$ cat config.mk
export PLATFORM = asap7
export DESIGN_NAME = deserializer_pkt
export DESIGN_NICKNAME = d
export VERILOG_FILES = /design/src/rtl/deserializer_pkt.sv
export SDC_FILE = /design/constraint.sdc
export NUM_CORES = 1
export LEC_CHECK = 0
export BUFFER_PORTS_ARGS = -buffer_cell BUFx2_ASAP7_75t_R
export CAP_MARGIN = 20
export CORE_MARGIN = 1
export CORE_UTILIZATION = 50
export CORNER = WC
export CTS_CLUSTER_DIAMETER = 15
export CTS_CLUSTER_SIZE = 10
export DETAILED_ROUTE_END_ITERATION = 10
export HOLD_SLACK_MARGIN = 2.0
export PLACE_DENSITY = 0.76
export SYNTH_ARGS = -nofsm -noshare
export SYNTH_HDL_FRONTEND = slang
export SYNTH_SLANG_ARGS = --single-unit
$ cat constraint.sdc
# times in ps, capacitances in fF
create_clock -name clk_i -period 390 [get_ports clk_i]
set_clock_uncertainty 15 [all_clocks]
set_input_delay 58.5 -clock clk_i [delete_from_list [all_inputs] [get_ports clk_i]]
set_output_delay 58.5 -clock clk_i [all_outputs]
set_load 0.5 [all_outputs]
$ cat src/rtl/deserializer_pkt.sv
// Bit-serial to word-parallel converter with packet-end flush of short words
// and ready/valid handshakes on both the serial input and the word output.
module deserializer_pkt #(
    parameter int DATA_W    = 16,
    parameter bit MSB_FIRST = 1'b1,
    parameter int CNT_W     = $clog2(DATA_W + 1)
) (
    input  logic              clk_i,
    input  logic              srst_n_i,
    input  logic              data_i,
    input  logic              data_val_i,
    input  logic              data_last_i,
    output logic              data_rdy_o,
    output logic [DATA_W-1:0] deser_data_o,
    output logic [CNT_W-1:0]  deser_len_o,
    output logic              deser_last_o,
    output logic              deser_data_val_o,
    input  logic              deser_data_rdy_i
);

    logic [DATA_W-1:0] r_asm;
    logic [CNT_W-1:0]  r_bit_cnt;
    logic [DATA_W-1:0] r_data;
    logic [CNT_W-1:0]  r_len;
    logic              r_last;
    logic              r_val;

    logic [DATA_W-1:0] w_asm_nxt;
    logic [DATA_W-1:0] w_mask;
    logic [CNT_W-1:0]  w_len;
    logic              w_accept;
    logic              w_xfer;
    logic              w_done;

    // Ready is combinational from the consumer so a word taken this cycle frees the slot at once.
    assign data_rdy_o = !r_val || deser_data_rdy_i;
    assign w_accept   = data_val_i && data_rdy_o;
    assign w_xfer     = r_val && deser_data_rdy_i;
    assign w_len      = r_bit_cnt + CNT_W'(1);
    assign w_done     = w_accept && ((r_bit_cnt == CNT_W'(DATA_W - 1)) || data_last_i);

    always_comb begin
        w_asm_nxt = r_asm;
        if (MSB_FIRST) begin
            w_asm_nxt = {r_asm[DATA_W-2:0], data_i};
        end else begin
            for (int i = 0; i < DATA_W; i++) begin
                if (CNT_W'(i) == r_bit_cnt) begin
                    w_asm_nxt[i] = data_i;
                end
            end
        end
    end

    always_comb begin
        w_mask = '0;
        for (int i = 0; i < DATA_W; i++) begin
            w_mask[i] = (CNT_W'(i) < w_len);
        end
    end

    always_ff @(posedge clk_i) begin
        if (!srst_n_i) begin
            r_asm     <= '0;
            r_bit_cnt <= '0;
        end else if (w_accept) begin
            if (w_done) begin
                r_asm     <= '0;
                r_bit_cnt <= '0;
            end else begin
                r_asm     <= w_asm_nxt;
                r_bit_cnt <= w_len;
            end
        end
    end

    always_ff @(posedge clk_i) begin
        if (!srst_n_i) begin
            r_data <= '0;
            r_len  <= '0;
            r_last <= 1'b0;
            r_val  <= 1'b0;
        end else if (w_done) begin
            // A completion wins over a same-cycle transfer: the new word replaces the old.
            r_data <= w_asm_nxt & w_mask;
            r_len  <= w_len;
            r_last <= data_last_i;
            r_val  <= 1'b1;
        end else if (w_xfer) begin
            r_data <= '0;
            r_len  <= '0;
            r_last <= 1'b0;
            r_val  <= 1'b0;
        end
    end

    assign deser_data_o     = r_data;
    assign deser_len_o      = r_len;
    assign deser_last_o     = r_last;
    assign deser_data_val_o = r_val;

endmodule

======== Yosys cells after proc, flatten, opt, wreduce, memory -nomap -nowiden ========
Index checks and enable logic that the tools add are counted.
cells by class
  $add $sub $neg .......................... 1
  order comparisons ....................... 16
  eq/ne operators ......................... 1
  muxes and demuxes ....................... 9
  bitwise gates (word level) .............. 1
  reduce and logical (&&, ||, !) cells .... 7
operators with widths
  operator                                            number
  < comparator 4 x 5 -> 1 bit (first input constant)  8
  2-to-1 mux 16 bit                                   2
  < comparator 3 x 5 -> 1 bit (first input constant)  4
  AND 16 bit                                          1
  2-to-1 mux 15 bit                                   1
  2-to-1 mux 5 bit                                    3
  < comparator 1 x 5 -> 1 bit (first input constant)  2
  < comparator 2 x 5 -> 1 bit (first input constant)  2
  adder 5 x 1 -> 5 bit (second input constant)        1
  == test 5 x 4 -> 1 bit (second input constant)      1
  logical AND 1 bit                                   3
  2-to-1 mux 1 bit                                    3
  logical OR 1 bit                                    2
  nonzero test 2 bit                                  1
  zero test 1 bit                                     1
storage, ports and cells
  register bits ........................... 43
  bits of input ports ..................... 6
  output and inout port bits .............. 24
  logic and storage cells ................. 41

======== Longest topological paths before layout ========
Gate-level depths: netlist of run 1.
  word-level depth ........................ 5
  gate-level depth with buffers ........... 8
  gate-level depth less buffers ........... 5

======== Worst setup path before layout of run 1 ========
No wires, ideal clock.
  kind .................................... register to register
  start ................................... register r_bit_cnt[3]
  end ..................................... register r_data[14], in the netlist deser_data_o[14]
  library setup time ...................... 8.2 ps
  arrival ................................. 399.8 ps
  data required time ...................... 366.8 ps
  path slack .............................. -33.1 ps
  stages on the path, launching flop included .. 8
  buffers on the path ..................... 2
  clock period less this slack ............ 423.1 ps
  path through ............................ DFFHQNx1 -> BUFx6f -> OR5x1 -> OA211x2 -> OA21x2 -> AND2x4 -> AO32x1 -> BUFx3
between the ends
  word-level cells in the longest chain between the ends .. 4
  elaborated cells between the ends (all ways) .. 8
  classes of those cells .................. add/sub: 1; order compare: 1; eq/ne: 1; mux: 1; bitwise: 1; reduce/logical: 3
ends and longest elaborated chain
  element                                                                 RTL line  RTL
  start: declaration                                                      22        logic [CNT_W-1:0] r_bit_cnt;
  start signal: assignment                                                72        r_bit_cnt <= w_len;
  adder 5 x 1 -> 5 bit / == test 5 x 4 -> 1 bit (equally long branches)   39, 40
  < comparator 4 x 5 -> 1 bit / logical OR 1 bit (equally long branches)  58, 40
  AND 16 bit / logical AND 1 bit (equally long branches)                  85, 40
  2-to-1 mux 16 bit / nonzero test 2 bit (equally long branches)          n/a
  end signal: assignment                                                  85        r_data <= w_asm_nxt & w_mask;
  end: declaration                                                        23        logic [DATA_W-1:0] r_data;
Several ways; a longest one is shown, not always the timed one.
A chain may end at the register's enable or synchronous reset.

======== Final worst setup path of run 1 ========
  start ................................... register r_bit_cnt[0]
  end ..................................... register r_data[13], in the netlist deser_data_o[13]
The elaborated chain is that of the path after synthesis.

==> summary.md, run 1 <==
| Metric | Value |
|---|---|
| Count of final hold-check violations | 0 |
| CP max FO | 6 |
| Most Crowded Layer GR | M2 |
| Synth Register Bits | 43 |
| Dpl cells | 357 |
| Hold WC Path Type | in2reg |
| Synth Net Count | 271 |
| PwrDens | 4720 mW/mm^2 |
| Compound-Gate Fraction of Synth Area | 24.1% |
| Main combinational cell family by area after synthesis | simple AND/OR/NAND/NOR gates |
| Crit-path cells | OR4x1, OAI21x1, AO22x2, BUFx6f, INVx4, AO33x2 |
| Core area | 63.0 um^2 |
| VDD IR max | 1.47 mV |
| Die Y-Extent | 10.1 um |
| Chip Width | 10.1 um |
| Num CTS Buffers | 5 |
| Detailed-route vias per instance | 6.58 |
| GR Overflow Total | 0 |
| Post-route worst setup slack | -7.72 ps |
| Grt M2 use | 18.6% |
| CP Class | reg2reg |
| Initial Utilization | 52.0% |
| RSZ-0062 raised after global routing | true |
| Area share of xor/xnor cells in the synthesized design | 1.47% |
| Final std cells w/o fill | 372 |
| Post-synthesis cell type count | 32 |
| DRC errors left | 0 |
| Post-Syn Area | 32.7 um^2 |
| Mean Syn Cell Area | 0.124 um^2 |
| Root buffer selected by CTS | BUFx2 |
| I/O Buffers | 29 |
| Final setup fails | 22 |
| Reported max-cap violation count | 0 |
| Die ar. | 102 um^2 |
| Rel. slew slack | 59.8% |
| Failing checks | negative setup slack |
| Worst-skew pair later-pin latency | 82 ps |
| Antenna diodes | 0 |
| Crit-path max cell delay | 118 ps |
| Starting DRC count in detailed routing | 21 |
| Clk slew on worst S/H paths | 60 ps |
| Worst flop-to-flop path startpoint | r_bit_cnt[0] |
| Via Count | 2448 |
| Number of iterations in the first detailed-routing pass | 3 |
| Clock sinks | 43 |
| Mapped Cells | 265 |
| LEAKAGE | 549 nW |
| Fraction of layout cells with a size suffix above 1 | 43.6% |
| Area delta synth->final | 17.3% |
| Delay-heaviest family, CP | compound AO/OA/AOI/OAI gates |
| Max clock buf depth | 2 |
| Final min period | 398 ps |
| Avg WL per Cell | 1.66 um |
| Critical Path Source | r_bit_cnt[0] |
| IO Pins | 30 |
| Outcome | finished with violations |
| Max Clk Rate | 2.51 GHz |
| HPWL after DPL | 474 um |
| YS warnings | 1 |
| Worst EP arrival | 464 ps |
| Area share of fa/ha/maj cells after synthesis | 0% |
| Simple-gate share of the synthesized area | 24.2% |
| Crit end category | flip-flop |
| M3 layer usage reported by global route | 15.3% |
| Vias in the first global route | 2180 |
| Post-DRT Antenna Nets | 0 |
| Pin count of the biggest net entering global routing | 25 |
| Total GRT Usage | 7.88% |
| CP Buf/Inv Count | 2 |
| First-pass GRT wire length | 1.01 mm |
| Req. time, crit path | 456 ps |
| Sequential area share after synthesis | 38.3% |
| CTS tree | built |
| Start point of the worst hold path | deser_data_rdy_i |
| FP Rows | 29 |
| Final #Nets | 319 |
| Crit start category | flip-flop |
| Tcrit/Tclk final | 102% |
| M4 GRT Util | 2.19% |
| Setup WS pre-CTS | 0.0124 ps |
| Routed WL | 616 um |
| Worst-margin pin slew | 129 ps |
| Slew Limit Fails | 0 |
| Final Wtd Congestion | 0.529 |
| Fin Hold WS | 6.42 ps |
| Critical Path Slowest Stage Cell | DFFHQNx1 |
| H-tree depth | 2 |
-- sequential cells by signal, indices dropped and copies added, names as in the netlist --
signal,flops
deser_data_o,16
r_bit_cnt,5
deser_len_o,5
r_asm,15
deser_data_val_o,1
deser_last_o,1
-- report_power, final --
part           total (mW)  switching (mW)  internal [mW]
Clock              0.0513          0.0318         0.0194
Sequential          0.105         0.00143          0.104
Combinational      0.0246          0.0134         0.0108
-- worst min-delay path, delay by kind of cell --
family	cells	cell delay (ps)
compound gates	1	15
simple gates	1	33
buf+inv	1	24
-- metal layers --
layer,wire length [um],vias to the layer above,part of all wire [%]
M7,0,-,0
M6,0,0,0
M5,18,0,2.9
M4,54,27,8.8
M3,299,122,49
M2,242,1329,39
M1,-,970,-
-- synth_stat cells --
library cell | instances | area, um^2
OA21x2 | 32 | 3.27
XNOR2x2 | 3 | 0.481
OAI21x1 | 2 | 0.233
OR2x2 | 4 | 0.350
AND2x4 | 1 | 0.146
OA211x2 | 6 | 0.700
BUFx2 | 13 | 0.948
NAND2x1 | 6 | 0.525
NOR2x1 | 31 | 2.71
OR5x1 | 2 | 0.233
BUFx6f | 3 | 0.437
OAI22x1 | 6 | 0.875
AO21x1 | 8 | 0.700
INVx3 | 1 | 0.0729
AND3x1 | 10 | 0.875
BUFx3 | 4 | 0.350
AND2x2 | 12 | 1.05
AO22x1 | 1 | 0.131
AO32x1 | 6 | 0.700
AND4x1 | 3 | 0.306
AOI211x1 | 1 | 0.175
AOI21x1 | 5 | 0.583
AO33x2 | 1 | 0.146
BUFx4f | 1 | 0.117
OR4x1 | 1 | 0.102
INVx1 | 39 | 1.71
BUFx12f | 1 | 0.262
DFFHQNx1 | 43 | 12.5
AOI22x1 | 1 | 0.146
OR3x1 | 15 | 1.31
NOR3x1 | 2 | 0.321
AO31x2 | 1 | 0.233
-- final timing paths --
check,cells after the start,to,slack (ps)
max,6,deser_data_o[13],-8
min,3,deser_data_val_o,6
max reg2reg,6,deser_data_o[13],-8
min reg2reg,2,deser_data_o[6],85
-- cell families after synthesis --
group / count (synthesis)
simple gates: 87
compound gates: 70
buf+inv: 62
flops: 43
xor+xnor: 3
-- per-stage QoR --
| step | power, mW | util [%] | TNS [ps] | cell area, um^2 |
|---|---|---|---|---|
| floorplan | 0.128 | - | -291 | 33.0 |
| global placement | 0.133 | 58.8 | 0 | 37.0 |
| detailed placement | 0.133 | 58.8 | 0 | 37.0 |
| CTS | 0.181 | 60.2 | -18.1 | 37.9 |
| global route | 0.187 | 61.0 | -387 | 38.4 |
| finish | 0.181 | 61.0 | -98.6 | 38.4 |
-- area by class of cell --
| class | count | area, um^2 |
|---|---|---|
| fill | 357 | 24.6 |
| multi-input combinational | 160 | 16.5 |
| sequential | 43 | 12.5 |
| timing repair buffer | 63 | 5.16 |
| inverter | 40 | 1.79 |
| tap | 58 | 1.69 |
| clock buffer | 8 | 0.671 |
-- layout by cell type, fill, tap and decap left out, types with 2 or more instances in the layout --
cell,count
BUFx2,58
AND3x1,10
OAI22x1,6
BUFx3,3
AO32x1,6
NOR2x1,27
AO21x1,8
NOR2x2,4
OR3x1,15
NAND2x1,6
AND4x1,3
OR2x2,4
BUFx6f,6
INVx1,39
OAI21x1,2
AND2x2,12
OA211x2,6
OA21x2,32
XNOR2x2,3
NOR3x1,2
DFFHQNx1,43
BUFx4f,3
AOI21x1,5
OR5x1,2
-- repair_timing --
| action | in CTS | in global routing |
|---|---|---|
| hold endpoints to repair | 2 | 0 |
| pin swaps | 0 | 19 |
| gates resized for setup | 1 | 4 |
| endpoints found under the setup margin | 20 | 30 |
| setup buffers | 2 | 4 |
| hold buffers | 1 | 0 |
Power figures use the tool's default switching activity.
==> inputs of run 2 (changes only) <==
==> constraint.sdc (replaced) <==
# times in ps, capacitances in fF
create_clock -name clk_i -period 390 [get_ports clk_i]
set_clock_uncertainty 15 [all_clocks]
set_input_delay 0 -clock clk_i [delete_from_list [all_inputs] [get_ports clk_i]]
set_output_delay 0 -clock clk_i [all_outputs]
set_load 0.5 [all_outputs]
==> run 2 against run 1 <==
Compared with the run above:
- the run still ends with negative setup slack unresolved
- sequential power about the same
- wire length up 3.6%
- power up 14%
- utilization up 2.0 points
- critical path type unchanged
==> summary.md, run 2 (synthesis results as in run 1) <==
| Metric | Value |
|---|---|
| Outcome | finished with violations |
| Failing checks | negative setup slack |
| Post-DRT Antenna Nets | 0 |
| CP Class | reg2reg |
| Hold WC Path Type | in2reg |
| Fin Hold WS | 8.67 ps |
| Post-Place Cell Area | 36.8 um^2 |
| HPWL after DPL | 481 um |
| Most frequent cells in the layout | 70 x BUFx2, 43 x DFFHQNx1, 39 x INVx1 |
| Fraction of layout cells with a size suffix above 1 | 45.5% |
| Final min period | 403 ps |
| Routed WL | 638 um |
| Grt M2 use | 18.3% |
| Finished Cell Area | 39.7 um^2 |
| GR Overflow Total | 0 |
| Clock sinks | 43 |
| Detailed-route vias per instance | 6.38 |
| Final core utilization | 63.0% |
| Req. time, crit path | 458 ps |
| PwrDens | 5210 mW/mm^2 |
| Pin count of the biggest net entering global routing | 18 |
| Crit end category | flip-flop |
| # fillers | 334 |
| Core area | 63.0 um^2 |
| Die ar. | 102 um^2 |
| IO Pins | 30 |
| Count of final hold-check violations | 0 |
| FP Rows | 29 |
| Initial Utilization | 52.0% |
| RSZ-0062 raised after global routing | true |
| Worst EP arrival | 471 ps |
| Crit start category | flip-flop |
| Final Wtd Congestion | 0.545 |
| Max reg flops | 16 |
| Post-route worst setup slack | -12.7 ps |
| Avg WL per Cell | 1.67 um |
| CP max FO | 6 |
| LEAKAGE | 572 nW |
| Num CTS Buffers | 5 |
| Final setup fails | 29 |
| Vias in the first global route | 2342 |
| Starting DRC count in detailed routing | 56 |
| Rel. slew slack | 63.5% |
| DRC errors left | 0 |
| Via Count | 2443 |
| Most Crowded Layer GR | M2 |
| Antenna diodes | 0 |
| Worst-margin pin slew | 117 ps |
| Overall power | 0.207 mW |
| Reported max-cap violation count | 0 |
| Max clock buf depth | 2 |
| First-pass GRT wire length | 1.04 mm |
| Area delta synth->final | 21.2% |
| CTS tree | built |
| Final #Nets | 330 |
| Chip Width | 10.1 um |
| Dpl cells | 354 |
| Worst-skew pair later-pin latency | 83 ps |
| VDD IR max | 1.45 mV |
| Root buffer selected by CTS | BUFx2 |
| Clk slew on worst S/H paths | 64 ps |
| Die Y-Extent | 10.1 um |
| Total GRT Usage | 8.02% |
| I/O Buffers | 29 |
| M4 GRT Util | 2.31% |
| H-tree depth | 2 |
| Slew Limit Fails | 0 |
| M3 layer usage reported by global route | 16.1% |
| Max Clk Rate | 2.48 GHz |
| Final std cells w/o fill | 383 |
| Most common cell after layout, fill and taps aside | BUFx2 |
| Tcrit/Tclk final | 103% |
| Number of iterations in the first detailed-routing pass | 2 |
[run 2: cell count changes in the layout (fill, tap and decap cells not counted)]
cell,previous run,this run
BUFx4f,3,0
AND2x4,1,2
BUFx24,0,1
AND2x2,12,11
BUFx10,0,1
BUFx6f,6,7
BUFx3,3,2
BUFx2,58,70
[run 2: metrics by stage]
stage	setup WS (ps)	setup TNS, ps
after detailed placement	-5.09	-9.81
after floorplan	-23.3	-291
after global placement	0.936	0
after CTS	-8.68	-32.2
final	-12.7	-169
after global routing	-18.8	-402
[run 2: worst paths after layout]
kind,start,endpoint,slack [ps],depth (start not counted)
setup / recovery,r_bit_cnt[0],deser_data_o[9],-13,7
hold / removal,data_last_i,r_bit_cnt[3],9,5
setup reg to reg,r_bit_cnt[0],deser_data_o[9],-13,7
hold reg to reg,deser_data_o[14],deser_data_o[14],85,2
[run 2: report_power, final]
part | switching [mW] | internal, mW
Combinational | 0.0140 | 0.0127
Sequential | 0.00145 | 0.104
Clock | 0.0333 | 0.0407
[run 2: area by class of cell]
cell class | instances | area, um^2 | area share [%]
repair buffers | 74 | 5.98 | 15.1
flip-flops and latches | 43 | 12.5 | 31.6
multi-input cells | 160 | 16.6 | 41.8
well taps | 58 | 1.69 | 4.26
inverters | 40 | 1.79 | 4.52
clock buffers | 8 | 1.08 | 2.72
[run 2: what timing repair did]
action | 4_1_cts | 5_1_grt
hold endpoints to repair | 23 | 0
setup endpoints to repair | 27 | 29
setup buffers | 4 | 5
hold buffers | 12 | 0
pin swaps | 17 | 10
resized for setup | 2 | 1
[run 2: critical path, stage by stage (launching register included)]
cell	delay, ps
DFFHQNx1	120
OR4x1	75
OAI21x1	33
AO22x2	48
BUFx6f	35
BUFx6f	27
NOR2x2	11
OA21x2	38
[run 2: routing by layer]
layer	vias up	part of all wire, %	routed length, um
M1	992	-	-
M2	1300	38	242
M3	126	50	319
M4	25	9.6	61
M5	0	2.4	15
M6	0	0	0
M7	-	0	0
==> inputs of run 3 (changes only) <==
Settings changed: BUFFER_PORTS_ARGS -buffer_cell BUFx2_ASAP7_75t_R to not set, DONT_BUFFER_PORTS set to 1, PLACE_DENSITY 0.76 to 0.72.
==> run 3 against run 2 <==
Compared with the run above:
- the flow finishes with violations (negative hold slack, negative setup slack)
- design area decreased by 6.3%
- non-clock buffer count decreased by 31
- fmax decreased by 2.7%
- sequential power about the same
- global-route usage decreased by 0.22 points
- clock power decreased by 3.5%
- die area unchanged
- utilization decreased by 4.0 points
- wire length increased by 0.16%
- via count decreased by 3.2%
- sequential cell count unchanged
==> summary.md, run 3 (synthesis results as in run 1) <==
| Metric | Value |
|---|---|
| CP Class | reg2reg |
| Max Clk Rate | 2.42 GHz |
| Crit start category | flip-flop |
| DRC errors left | 0 |
| Detailed-route vias per instance | 6.72 |
| Final setup fails | 14 |
| CTS tree | built |
| Chip Width | 10.1 um |
| Post-Place Cell Area | 34.8 um^2 |
| Max reg flops | 16 |
| Most Crowded Layer GR | M2 |
| Outcome | finished with violations |
| Pin count of the biggest net entering global routing | 32 |
| Avg WL per Cell | 1.82 um |
| Hold WC Path Type | in2reg |
| Core area | 63.0 um^2 |
| Most frequent cells in the layout | 43 x DFFHQNx1, 39 x INVx1, 36 x BUFx2 |
| Overall power | 0.200 mW |
| Vias in the first global route | 2059 |
| VDD IR max | 1.83 mV |
| Via Count | 2365 |
| Number of iterations in the first detailed-routing pass | 4 |
| H-tree depth | 2 |
| Most common cell after layout, fill and taps aside | DFFHQNx1 |
| Critical Path Slowest Stage Cell | DFFHQNx1 |
| CP max FO | 5 |
| Final #Nets | 299 |
| Crit-path cells | BUFx3, OR5x1, OA211x2, OA21x2, AND2x4, AO32x1 |
| Rel. slew slack | 59.3% |
| Total GRT Usage | 7.80% |
| HPWL after DPL | 458 um |
| Final Wtd Congestion | 0.530 |
| Num CTS Buffers | 5 |
| Max clock buf depth | 2 |
| Req. time, crit path | 457 ps |
| Antenna diodes | 0 |
| CP Buf/Inv Count | 1 |
| Clk slew on worst S/H paths | 66 ps |
| Die Y-Extent | 10.1 um |
| Failing checks | negative hold slack, negative setup slack |
| Finished Cell Area | 37.2 um^2 |
| LEAKAGE | 508 nW |
| M3 layer usage reported by global route | 15.4% |
| Post-route worst setup slack | -23.9 ps |
| Crit-path max cell delay | 106 ps |
| Worst EP arrival | 481 ps |
| Post-DRT Antenna Nets | 0 |
| FP Rows | 29 |
| Starting DRC count in detailed routing | 46 |
| Fin Hold WS | -111 ps |
| PwrDens | 5370 mW/mm^2 |
| Delay-heaviest family, CP | compound AO/OA/AOI/OAI gates |
| Root buffer selected by CTS | BUFx2 |
| Setup WS pre-CTS | -13.1 ps |
| Worst-skew pair later-pin latency | 84 ps |
| IO Pins | 30 |
| Routed WL | 639 um |
| Worst-margin pin slew | 130 ps |
| Slew Limit Fails | 0 |
| M4 GRT Util | 2.60% |
| Count of final hold-check violations | 27 |
| RSZ-0062 raised after global routing | true |
| Grt M2 use | 18.3% |
| Reported max-cap violation count | 0 |
| Clock sinks | 43 |
| Final min period | 414 ps |
| GR Overflow Total | 0 |
| First-pass GRT wire length | 1.01 mm |
| Crit end category | flip-flop |
| Die ar. | 102 um^2 |
| Tcrit/Tclk final | 106% |
| Area delta synth->final | 13.6% |
| Initial Utilization | 52.0% |
| Fraction of layout cells with a size suffix above 1 | 40.1% |
| I/O Buffers | 0 |
| Cts hold-fix bufs | 10 |
-- run 3: where the power goes --
part           internal, mW  switching (mW)
Sequential            0.104         0.00111
Clock                0.0376          0.0337
Combinational        0.0104          0.0125
Total                 0.152          0.0473
-- run 3: path summary, 6_finish.rpt --
path                start          endpoint  slack, ps  depth (start not counted)
max reg2reg  r_bit_cnt[0]  deser_data_o[14]        -24                          6
max          r_bit_cnt[0]  deser_data_o[14]        -24                          6
min              srst_n_i      r_bit_cnt[4]       -111                          1
min reg2reg      r_asm[4]          r_asm[4]         85                          2
-- run 3: stage by stage --
| step | TNS, ps | utilization [%] | instances |
|---|---|---|---|
| final | -153 | 59.0 | 352 |
| after global routing | -236 | 59.0 | 352 |
| after CTS | -138 | 58.4 | 348 |
| after detailed placement | -70.7 | 55.2 | 328 |
| after global placement | -32.7 | 55.2 | 328 |
| after floorplan | -291 | - | 265 |
-- run 3: timing repair --
item                                    in CTS  in global routing
pin swaps                                    8                  6
endpoints found under the setup margin      15                 31
endpoints found under the hold margin       43                 27
setup buffers                                2                  4
gates resized for setup                      3                  1
-- run 3: routing by layer --
metal  vias to the layer above  routed length [um]
M1                         930                   -
M6                           0                   0
M5                           0                  21
M7                           -                   0
M2                        1252                 253
M4                          22                  61
M3                         161                 303
-- run 3: area by class of cell --
cell class,count,area [um^2]
Fill cell,350,25.8
Sequential cell,43,12.5
Tap cell,58,1.69
Timing Repair Buffer,43,3.54
Clock buffer,8,1.04
Multi-Input combinational cell,160,16.6
Inverter,40,1.78
